==> src/rtl/reset_sequencer.sv <==
// Staged reset release for up to four clock-domain resets, restartable by a debounced
// push button or a single-cycle software request.
module reset_sequencer #(
  parameter int unsigned CLOCK_HZ        = 48000000,
  parameter int unsigned NUM_STAGES      = 3,
  parameter int unsigned STAGE_CYCLES    = 255,
  parameter int unsigned DEBOUNCE_CYCLES = CLOCK_HZ / 1000
) (
  input  logic                  clk,
  input  logic                  rst_n,
  input  logic                  btn_n,
  input  logic                  soft_req,
  output logic [NUM_STAGES-1:0] stage_reset,
  output logic                  busy,
  output logic [1:0]            stage_idx,
  output logic                  counter_non_zero
);

  localparam int unsigned CntW = (STAGE_CYCLES > 1) ? $clog2(STAGE_CYCLES) : 1;
  localparam logic [CntW-1:0] CntLoad = CntW'(STAGE_CYCLES - 1);
  localparam int unsigned DebW = $clog2(DEBOUNCE_CYCLES + 1);
  localparam logic [DebW-1:0] DebMax = DebW'(DEBOUNCE_CYCLES);
  localparam logic [DebW-1:0] DebFire = DebW'(DEBOUNCE_CYCLES - 1);
  localparam logic [1:0] LastIdx = 2'(NUM_STAGES - 1);

  typedef enum logic [0:0] {StSeq, StRun} state_e;

  state_e          state_q;
  logic [CntW-1:0] cnt_q;
  logic [1:0]      btn_sync_q;
  logic [DebW-1:0] deb_cnt_q;
  logic            btn_s;
  logic            press;
  logic            restart;

  // Synchronizer flops reset to 1 so a held-low reset never looks like a press.
  always_ff @(posedge clk or negedge rst_n) begin
    if (!rst_n) begin
      btn_sync_q <= 2'b11;
    end else begin
      btn_sync_q <= {btn_sync_q[0], btn_n};
    end
  end

  assign btn_s = btn_sync_q[1];

  // Count saturates at DebMax so a long press fires exactly once.
  always_ff @(posedge clk or negedge rst_n) begin
    if (!rst_n) begin
      deb_cnt_q <= '0;
    end else if (btn_s) begin
      deb_cnt_q <= '0;
    end else if (deb_cnt_q != DebMax) begin
      deb_cnt_q <= deb_cnt_q + 1'b1;
    end
  end

  assign press   = !btn_s && (deb_cnt_q == DebFire);
  assign restart = press || soft_req;

  always_ff @(posedge clk or negedge rst_n) begin
    if (!rst_n) begin
      state_q     <= StSeq;
      stage_reset <= '1;
      busy        <= 1'b1;
      stage_idx   <= 2'd0;
      cnt_q       <= CntLoad;
    end else if (restart) begin
      state_q     <= StSeq;
      stage_reset <= '1;
      busy        <= 1'b1;
      stage_idx   <= 2'd0;
      cnt_q       <= CntLoad;
    end else begin
      unique case (state_q)
        StSeq: begin
          if (cnt_q == '0) begin
            // Bit 0 releases first, so shifting in zeros from the bottom works.
            stage_reset <= stage_reset << 1;
            stage_idx   <= (stage_idx == 2'd3) ? 2'd3 : stage_idx + 2'd1;
            if (stage_idx == LastIdx) begin
              state_q <= StRun;
              busy    <= 1'b0;
              cnt_q   <= '0;
            end else begin
              cnt_q <= CntLoad;
            end
          end else begin
            cnt_q <= cnt_q - 1'b1;
          end
        end
        StRun: begin
          cnt_q <= '0;
        end
        default: begin
          state_q <= StSeq;
        end
      endcase
    end
  end

  assign counter_non_zero = |cnt_q;

endmodule
==> config.mk <==
export PLATFORM = ihp-sg13g2
export DESIGN_NAME = reset_sequencer
export DESIGN_NICKNAME = d
export VERILOG_FILES = /design/src/rtl/reset_sequencer.sv
export SDC_FILE = /design/constraint.sdc
export NUM_CORES = 1
export LEC_CHECK = 0
export BUFFER_PORTS_ARGS = -buffer_cell sg13g2_buf_4
export CORE_MARGIN = 24
export CORE_UTILIZATION = 45
export CTS_CLUSTER_DIAMETER = 120
export DETAILED_ROUTE_END_ITERATION = 10
export GPL_ROUTABILITY_DRIVEN = 0
export PLACE_DENSITY = 0.75
export SETUP_SLACK_MARGIN = 0.1
export SLEW_MARGIN = 20
export SYNTH_ARGS = -nofsm -noshare
export SYNTH_HDL_FRONTEND = slang
export SYNTH_SLANG_ARGS = --single-unit
==> constraint.sdc <==
create_clock -name clk -period 1.4 [get_ports clk]
set_input_delay 0.14 -clock clk [delete_from_list [all_inputs] [get_ports clk]]
set_output_delay 0.14 -clock clk [all_outputs]
set_load 0.02 [all_outputs]
==> flow_metrics.env, run 1 <==
export IMPL_synth_most_common_cell="dfrbpq_1"
export IMPL_outcome="finished clean"
export IMPL_num_vias=1115
export IMPL_period_minus_slack_ns=1.22
export IMPL_clock_sinks=33
export IMPL_synthCells=159
export IMPL_p_per_area_nw_per_um2=569
export IMPL_power_share_clock_pct=25.5
export IMPL_clkLatencyLatePin_ns=0.22
export IMPL_yosys_area_top_type="dfrbpq_1"
export IMPL_dieArea_um2=16400
export IMPL_start_util_pct=47.7
export IMPL_grt_overflow=0
export IMPL_max_slew_margin_rel_pct=85.4
export IMPL_dr_pass1_iters=5
export IMPL_cts_max_path_buffers=2
export IMPL_cap_violations=0
export IMPL_slew_viol_final=0
export IMPL_area_growth_synth_to_final_pct=11.1
export IMPL_drt_iter0_markers=56
export IMPL_tightestPinTransition_ns=0.367
export IMPL_postRouteWirelength_mm=3.91
export IMPL_hp_class="in2reg"
export IMPL_regToRegEndpoint="stage_reset[1]$_DFFE_PN1P_"
export IMPL_synthTopCellsByCount="dfrbpq_1 (33), inv_1 (15), and2_1 (14)"
export IMPL_power_leakage_nw=191
export IMPL_syn_nets=163
export IMPL_tns_ns=0
export IMPL_synth_cell_types=25
export IMPL_ctsRootBufferMaster="buf_4"
export IMPL_route_detailed_drc=0
export IMPL_worstSetupStartpoint="cnt_q[3]$_DFF_PN1_"
export IMPL_cts_resized_gates=0
export IMPL_whs_endpoint="btn_sync_q[0]$_DFF_PN1_"
export IMPL_rows=20
export IMPL_viasPerCell=5.90
export IMPL_hold_ws_ns=0.0382
export IMPL_antenna_found_initial=0
export IMPL_finalSetupViolCount=0
export IMPL_grt_pass1_vias=1122
export IMPL_hold_buffers=0
export IMPL_hold_viol_final=0
export IMPL_skew_ns=0.00571
export IMPL_ff2ff_path_depth=4
export IMPL_die_y_um=128
export IMPL_synth_warnings=1
export IMPL_post_route_period_util_pct=87.0
export IMPL_yosysTopAreaCellShare_pct=55.9
export IMPL_end_kind="flop"
export IMPL_worstPathRequired_ns=1.49
export IMPL_rrSetupSlack_ns=0.18
export IMPL_n_tap_cell=0
export IMPL_critPathLaunchType="flop"
export IMPL_fmax_ghz=0.821
export IMPL_p_int_mw=1.57
export IMPL_io_pins=11
export IMPL_fp_dieW_um=128
export IMPL_power_switching_uw=259
export IMPL_rsz0062_at_grt="no"
export IMPL_vdd_drop_max_mv=2.93
export IMPL_combPwrFrac_pct=2.9
export IMPL_worst_hold_startpoint="btn_n"
export IMPL_coreArea_um2=6060
export IMPL_criticalPathCategory="reg2reg"
export IMPL_htreeDepth=3
export IMPL_cts_buffers=9
export IMPL_final_antenna_net_count=0
export IMPL_cp_arrival_ns=1.31
export IMPL_ys_flop_type="dfrbpq_1"
export IMPL_hpwl_mm=3.09
export IMPL_crit_fanout=7
export IMPL_synth_area_leaders="dfrbpq_1 (56%), xnor2_1 (5.0%), and2_1 (4.4%), a21oi_1 (4.1%), xor2_1 (4.0%)"
export IMPL_grt_pass1_wl_mm=6.47
export IMPL_synth_area_um2=2890
export IMPL_reg2reg_from="cnt_q[3]$_DFF_PN1_"
export IMPL_grt_max_degree=9
export IMPL_drv_fanout=0
export IMPL_cts_clk_slew_worst_paths_ns=0.04
export IMPL_wire_per_inst_um=20.7
export IMPL_cts_tree="done"
export IMPL_swShare_pct=14.2
export IMPL_fin_nets=188
export IMPL_n_antenna_cell=0
export IMPL_port_buffers=10
export IMPL_final_core_util_pct=53.0
export IMPL_holdPathStages=2
export IMPL_postCtsSetupBuffers=0
export IMPL_layout_drive_gt1_share_pct=11.1
export IMPL_avgSynthCellArea_um2=18.2
export IMPL_grt_usage_pct=3.64
export IMPL_synth_seq_cells=33
export IMPL_seqPwrFrac_pct=71.6
export IMPL_ys_seq_area_share_pct=55.9
==> critical path: stages (launching register included) <==
cell      delay [ns]
dfrbpq_1        0.21
nand4_1         0.23
nor4_2          0.35
mux2_1          0.24
nor2_1          0.06
==> kinds of logic after synthesis <==
logic type / share of synthesized area, %
AO/OA/AOI/OAI: 5.14
flip-flops: 55.9
AND/OR/NAND/NOR: 22.7
XOR/XNOR: 9.03
buffers and inverters: 5.33
multiplexers: 1.88
==> metrics by stage <==
| stage | total power [mW] | cells | setup slack (ns) | area [µm²] |
|---|---|---|---|---|
| floorplan | 1.35 | 159 | 0.381 | 2890 |
| global placement | 1.37 | 173 | 0.257 | 3040 |
| detailed placement | 1.38 | 173 | 0.216 | 3040 |
| CTS | 1.84 | 189 | 0.198 | 3210 |
| global route | 1.89 | 189 | 0.112 | 3210 |
| finish | 1.83 | 189 | 0.182 | 3210 |
==> sequential cells by signal, summed over array words and instances (netlist names) <==
signal and flops:
cnt_q 8, stage_idx 2, stage_reset 3, btn_sync_q 2
deb_cnt_q 16, state_q 1, busy 1
==> power by group through the flow <==
stage / Combinational (mW) / Sequential (mW) / Clock, mW
global placement: 0.0509 / 1.32 / 0
floorplan: 0.0327 / 1.32 / 0
finish: 0.0530 / 1.31 / 0.466
CTS: 0.0534 / 1.31 / 0.483
detailed placement: 0.0528 / 1.32 / 0
global route: 0.0582 / 1.31 / 0.518
==> how the worst max path moves through the flow <==
stage	endpoint	slack, ns
2_1_floorplan	stage_reset[2]$_DFFE_PN1P_	0.38
3_3_place_gp	stage_idx[0]$_DFFE_PN0P_	0.26
3_5_place_dp	stage_reset[1]$_DFFE_PN1P_	0.22
4_1_cts	stage_reset[1]$_DFFE_PN1P_	0.20
5_1_grt	stage_reset[1]$_DFFE_PN1P_	0.11
6_report	stage_reset[1]$_DFFE_PN1P_	0.18
==> layout make-up <==
cell class              count  area (µm²)
fillers                   337        2850
flip-flops and latches     33        1620
multi-input cells         104        1120
repair buffers             21         225
clock buffers               9         131
inverters                  15        81.6
clock inverters             7        38.1
==> cell usage in the layout (no fill, tap or decap), types with 7 or more instances in the layout <==
cell type   n
dfrbpq_1   33
buf_4      19
and2_1     14
a21oi_1    13
inv_1      22
xor2_1      8
xnor2_1    10
buf_1      11
nor2_1     10
nor4_1      7
==> per-layer routing <==
metal / wire [µm] / track usage (%) / part of all wire, % / vias to the layer above
Metal2: 2200 / 9.56 / 56 / 490
Metal4: 58 / 0 / 1.5 / 0
Metal1: - / - / - / 615
Metal5: 0 / 0 / 0 / -
Metal3: 1650 / 5.48 / 42 / 10
(Power assumes the default switching activity.)
==> run 2: changes to the inputs <==
--- a/config.mk
+++ b/config.mk
@@ -12,6 +12,7 @@
 export DETAILED_ROUTE_END_ITERATION = 10
 export GPL_ROUTABILITY_DRIVEN = 0
 export PLACE_DENSITY = 0.75
+export RECOVER_POWER = 25
 export SETUP_SLACK_MARGIN = 0.1
 export SLEW_MARGIN = 20
 export SYNTH_ARGS = -nofsm -noshare
==> flow_metrics.env, run 2 (synthesis results as in run 1) <==
export IMPL_layout_common_cells="dfrbpq_1 (33), inv_1 (22), buf_4 (17)"
export IMPL_fin_nets=188
export IMPL_hold_buffers=0
export IMPL_dr_pass1_iters=5
export IMPL_rows=20
export IMPL_clock_sinks=33
export IMPL_crit_family="simple AND/OR/NAND/NOR gates"
export IMPL_worst_hold_startpoint="btn_n"
export IMPL_fp_dieW_um=128
export IMPL_swShare_pct=14.2
export IMPL_top_register="deb_cnt_q"
export IMPL_die_y_um=128
export IMPL_p_int_mw=1.57
export IMPL_grt_max_degree=9
export IMPL_reg2reg_from="cnt_q[3]$_DFF_PN1_"
export IMPL_p_per_area_nw_per_um2=570
export IMPL_start_util_pct=47.7
export IMPL_area_growth_synth_to_final_pct=10.9
export IMPL_cts_resized_gates=0
export IMPL_grt_usage_pct=3.64
export IMPL_power_leakage_nw=191
export IMPL_power_switching_uw=259
export IMPL_crit_fanout=7
export IMPL_slew_viol_final=0
export IMPL_route_detailed_drc=0
export IMPL_postRouteWirelength_mm=3.91
export IMPL_post_route_period_util_pct=86.8
export IMPL_whs_endpoint="btn_sync_q[0]$_DFF_PN1_"
export IMPL_ctsRootBufferMaster="buf_4"
export IMPL_cap_violations=0
export IMPL_viasPerCell=5.91
export IMPL_cts_max_path_buffers=2
export IMPL_cts_tree="done"
export IMPL_dieArea_um2=16400
export IMPL_cts_clk_slew_worst_paths_ns=0.04
export IMPL_skew_ns=0.00571
export IMPL_fmax_ghz=0.823
export IMPL_n_fill_cell=338
export IMPL_io_pins=11
export IMPL_period_minus_slack_ns=1.22
export IMPL_coreArea_um2=6060
export IMPL_criticalPathCategory="reg2reg"
export IMPL_rrSetupSlack_ns=0.18
export IMPL_worstPathRequired_ns=1.49
export IMPL_drt_iter0_markers=54
export IMPL_ff2ff_path_depth=4
export IMPL_wire_per_inst_um=20.7
export IMPL_final_antenna_net_count=0
export IMPL_critPathLaunchType="flop"
export IMPL_cp_arrival_ns=1.31
export IMPL_grt_pass1_vias=1122
export IMPL_vdd_drop_max_mv=3.65
export IMPL_clkLatencyLatePin_ns=0.22
export IMPL_power_share_clock_pct=25.5
export IMPL_outcome="finished clean"
export IMPL_combPwrFrac_pct=2.8
export IMPL_tightestPinTransition_ns=0.367
export IMPL_grt_overflow=0
export IMPL_totalPowerFinal_mw=1.83
export IMPL_n_tap_cell=0
export IMPL_largest_reg_flops=16
export IMPL_grt_pass1_wl_mm=6.47
export IMPL_port_buffers=10
export IMPL_end_kind="flop"
export IMPL_seqPwrFrac_pct=71.6
export IMPL_hpwl_mm=3.09
export IMPL_max_slew_margin_rel_pct=85.4
export IMPL_layout_drive_gt1_share_pct=10.1
export IMPL_holdPathStages=2
export IMPL_crit_buf_inv=0
export IMPL_finalSetupViolCount=0
export IMPL_register_area_um2=1620
export IMPL_antenna_found_initial=0
export IMPL_postCtsSetupBuffers=0
export IMPL_htreeDepth=3
export IMPL_cts_buffers=9
export IMPL_n_antenna_cell=0
export IMPL_multi_input_area_um2=1120
export IMPL_hold_viol_final=0
export IMPL_cpPeakStageDelay_ns=0.35
export IMPL_num_vias=1117
export IMPL_tns_ns=0
export IMPL_cp_slowest_cell="nor4_2"
export IMPL_reg_top3="deb_cnt_q (16), cnt_q (8), stage_reset (3)"
export IMPL_layout_commonest_cell="dfrbpq_1"
export IMPL_hp_class="in2reg"
export IMPL_drv_fanout=0
export IMPL_rsz0062_at_grt="no"
export IMPL_crit_chain="nand4_1 -> nor4_2 -> mux2_1 -> nor2_1"
export IMPL_regToRegEndpoint="stage_reset[1]$_DFFE_PN1P_"
run 2: cell types whose count changed in the layout (fill, tap and decap cells not counted):
cell,delta
buf_1,+1
buf_4,-2
dlygate4sd2_1,+1
run 2: cell type report:
| cell class | instances | share of cell area, % |
|---|---|---|
| clock buffers | 9 | 4.07 |
| clock inverters | 7 | 1.19 |
| inverters | 15 | 2.55 |
| multi-input cells | 104 | 35.0 |
| flip-flops and latches | 33 | 50.4 |
| repair buffers | 21 | 6.79 |
run 2: per-stage QoR:
step / cells / cell area, µm² / hold slack, ns / utilization [%] / setup slack, ns
6_report: 189 / 3210 / 0.144 / 52.9 / 0.184
5_1_grt: 189 / 3210 / 0.121 / 52.9 / 0.112
4_1_cts: 189 / 3210 / 0.0291 / 53.0 / 0.198
3_5_place_dp: 173 / 3040 / 0.188 / 50.2 / 0.216
3_3_place_gp: 173 / 3040 / 0.186 / 50.2 / 0.257
2_1_floorplan: 159 / 2890 / 0.184 / - / 0.381
run 2: per-layer routing:
metal   GRT usage (%)  vias up  wire length, µm
Metal5              0        -                0
Metal4              0        0               58
Metal3           5.48       10             1650
Metal2           9.56      492             2200
Metal1              -      615                -
run 2: power groups by stage:
stage	Sequential [mW]	Combinational, mW	Clock [mW]
3_5_place_dp	1.32	0.0528	0
2_1_floorplan	1.32	0.0327	0
3_3_place_gp	1.32	0.0509	0
4_1_cts	1.31	0.0534	0.483
6_report	1.31	0.0518	0.466
5_1_grt	1.31	0.0570	0.518
run 2: worst max-delay path by stage:
stage	end	depth (start not counted)	from	slack, ns
after CTS	stage_reset[1]$_DFFE_PN1P_	4	cnt_q[3]$_DFF_PN1_	0.20
after detailed placement	stage_reset[1]$_DFFE_PN1P_	4	cnt_q[3]$_DFF_PN1_	0.22
final	stage_reset[1]$_DFFE_PN1P_	4	cnt_q[3]$_DFF_PN1_	0.18
after global routing	stage_reset[1]$_DFFE_PN1P_	4	cnt_q[3]$_DFF_PN1_	0.11
after floorplan	stage_reset[2]$_DFFE_PN1P_	5	cnt_q[0]$_DFF_PN0_	0.38
after global placement	stage_idx[0]$_DFFE_PN0P_	5	deb_cnt_q[1]$_DFFE_PN0P_	0.26
==> run 3: changes to the inputs <==
--- a/config.mk
+++ b/config.mk
@@ -5,6 +5,7 @@
 export SDC_FILE = /design/constraint.sdc
 export NUM_CORES = 1
 export LEC_CHECK = 0
+export ABC_AREA = 1
 export BUFFER_PORTS_ARGS = -buffer_cell sg13g2_buf_4
 export CORE_MARGIN = 24
 export CORE_UTILIZATION = 45
==> flow_metrics.env, run 3 <==
export IMPL_final_cells=217
export IMPL_totalPowerFinal_mw=1.85
export IMPL_ys_seq_area_share_pct=58.3
export IMPL_reg_top3="deb_cnt_q (16), cnt_q (8), stage_reset (3)"
export IMPL_hpwl_mm=3.28
export IMPL_wire_per_inst_um=22.3
export IMPL_die_y_um=126
export IMPL_dr_pass1_iters=4
export IMPL_grt_pass1_vias=1253
export IMPL_vdd_drop_max_mv=5.49
export IMPL_port_buffers=10
export IMPL_cp_slowest_cell="dfrbpq_1"
export IMPL_cts_clk_slew_worst_paths_ns=0.04
export IMPL_ys_flop_type="dfrbpq_1"
export IMPL_grt_overflow=0
export IMPL_swShare_pct=15.3
export IMPL_layout_drive_gt1_share_pct=16.1
export IMPL_num_vias=1316
export IMPL_rows=20
export IMPL_drv_fanout=0
export IMPL_htreeDepth=3
export IMPL_fin_nets=216
export IMPL_seqPwrFrac_pct=70.4
export IMPL_clkLatencyLatePin_ns=0.22
export IMPL_fp_dieW_um=126
export IMPL_top_register="deb_cnt_q"
export IMPL_synth_warnings=1
export IMPL_crit_chain="nand2_1 -> nor2_2 -> nand4_1 -> nor3_2 -> buf_2 -> buf_1 -> nand4_1 -> nand2_1 -> nor2b_1"
export IMPL_synth_cell_types=24
export IMPL_n_antenna_cell=0
export IMPL_final_antenna_net_count=0
export IMPL_wl_metal2_mm=2.86
export IMPL_max_slew_margin_rel_pct=91.0
export IMPL_synthTopCellsByCount="dfrbpq_1 (33), nand2_1 (26), inv_1 (22)"
export IMPL_viasPerCell=6.06
export IMPL_grt_pass1_wl_mm=7.63
export IMPL_hold_buffers=0
export IMPL_area_growth_synth_to_final_pct=17.5
export IMPL_route_detailed_drc=0
export IMPL_power_leakage_nw=178
export IMPL_power_switching_uw=283
export IMPL_outcome="finished clean"
export IMPL_synth_seq_cells=33
export IMPL_dp_cells=186
export IMPL_power_share_clock_pct=26.3
export IMPL_skew_ns=0.00451
export IMPL_wl_metal3_mm=1.73
export IMPL_grt_max_degree=9
export IMPL_worstPathRequired_ns=1.51
export IMPL_layout_commonest_cell="dfrbpq_1"
export IMPL_cpPeakStageDelay_ns=0.22
export IMPL_critPathLaunchType="flop"
export IMPL_start_util_pct=46.9
export IMPL_cts_buffers=9
export IMPL_end_kind="flop"
export IMPL_n_fill_cell=336
export IMPL_synthCells=169
export IMPL_ctsRootBufferMaster="buf_4"
export IMPL_postRouteWirelength_mm=4.83
export IMPL_cap_violations=0
export IMPL_grt_usage_pct=4.32
export IMPL_criticalPathCategory="reg2reg"
export IMPL_cts_tree="done"
export IMPL_layout_common_cells="dfrbpq_1 (32), inv_1 (29), nand2_1 (25)"
export IMPL_cts_max_path_buffers=2
export IMPL_antenna_found_initial=0
export IMPL_register_area_um2=1620
export IMPL_slew_viol_final=0
export IMPL_period_minus_slack_ns=1.29
export IMPL_post_route_period_util_pct=92.2
export IMPL_combPwrFrac_pct=3.4
export IMPL_hold_viol_final=0
export IMPL_wl_metal4_um=243
export IMPL_multi_input_area_um2=1040
export IMPL_clock_sinks=33
export IMPL_hp_class="in2reg"
export IMPL_n_tap_cell=0
export IMPL_rsz0062_at_grt="yes"
export IMPL_yosys_area_top_type="dfrbpq_1"
export IMPL_synth_area_um2=2770
export IMPL_drt_iter0_markers=52
export IMPL_yosysTopAreaCellShare_pct=58.3
export IMPL_crit_fanout=5
export IMPL_largest_reg_flops=16
export IMPL_fmax_ghz=0.775
export IMPL_p_per_area_nw_per_um2=568
export IMPL_cp_arrival_ns=1.40
export IMPL_coreArea_um2=5910
export IMPL_avgSynthCellArea_um2=16.4
export IMPL_io_pins=11
export IMPL_synth_area_leaders="dfrbpq_1 (58%), nand2_1 (6.8%), inv_1 (4.3%), nor3_1 (4.3%), nor2_1 (3.9%)"
export IMPL_dieArea_um2=16000
export IMPL_finalSetupViolCount=0
export IMPL_synth_most_common_cell="dfrbpq_1"
export IMPL_tightestPinTransition_ns=0.225
export IMPL_syn_nets=173
export IMPL_p_int_mw=1.57
[run 3: final timing paths]
check / slack [ns] / from / cells past startpoint / endpoint
setup reg to reg: 0.11 / deb_cnt_q[2]$_DFFE_PN0P_ / 9 / deb_cnt_q[15]$_DFFE_PN0P_
setup / recovery: 0.11 / deb_cnt_q[2]$_DFFE_PN0P_ / 9 / deb_cnt_q[15]$_DFFE_PN0P_
max in group asynchronous: 0.90 / rst_n / 2 / btn_sync_q[1]$_DFF_PN1_
hold reg to reg: 0.20 / btn_sync_q[0]$_DFF_PN1_ / 0 / btn_sync_q[1]$_DFF_PN1_
min in group asynchronous: 0.20 / rst_n / 1 / btn_sync_q[0]$_DFF_PN1_
hold / removal: 0.15 / btn_n / 2 / btn_sync_q[0]$_DFF_PN1_
[run 3: kinds of logic (layout without fill, tap and decap cells)]
group | after synthesis | in the layout | share of synthesized area, %
AOI/OAI and AO/OA | 21 | 21 | 7.07
and+or+nand+nor | 87 | 87 | 27.6
DFF | 33 | 33 | 58.3
xor gates and xnor gates | 4 | 4 | 2.09
buffers and inverters | 24 | 72 | 4.91
[run 3: cell type report]
cell class              count  share of cell area [%]
flip-flops and latches     33                    49.7
multi-input cells         112                    31.8
repair buffers             33                    9.41
inverters                  23                    3.90
clock inverters             7                    1.17
clock buffers               9                    4.01
[run 3: what timing repair did]
item,CTS,global route
setup buffers,3,12
pin swaps,2,7
endpoints found under the setup margin,1,18
resized for setup,0,5
[run 3: critical path: cells and delay by family (launching register included)]
kind,cells,cell delay [ns]
flops,1,0.22
simple gates,7,0.77
buf+inv,2,0.20
[run 3: metrics by stage]
step / cell area (µm²) / hold WS, ns / setup TNS, ns / setup WS [ns] / util (%)
after floorplan: 2770 / 0.184 / 0 / 0.261 / -
after global placement: 2970 / 0.185 / 0 / 0.180 / 50.2
after detailed placement: 2970 / 0.186 / 0 / 0.119 / 50.2
after CTS: 3160 / 0.0316 / 0 / 0.102 / 53.4
after global routing: 3260 / 0.126 / -0.0201 / -0.0201 / 55.1
final: 3260 / 0.146 / 0 / 0.110 / 55.1
[run 3: power by group through the flow]
stage | Sequential (mW) | Combinational, mW | Clock [mW]
after floorplan | 1.32 | 0.0308 | 0
after global placement | 1.32 | 0.0581 | 0
after detailed placement | 1.32 | 0.0609 | 0
after CTS | 1.30 | 0.0614 | 0.498
after global routing | 1.30 | 0.0700 | 0.549
final | 1.30 | 0.0622 | 0.486
[run 3: per-layer routing]
metal	up-vias	GRT usage (%)	part of all wire (%)
Metal5	-	0	0
Metal4	0	0.117	5.0
Metal3	44	6.20	36
Metal2	602	11.6	59
Metal1	670	-	-
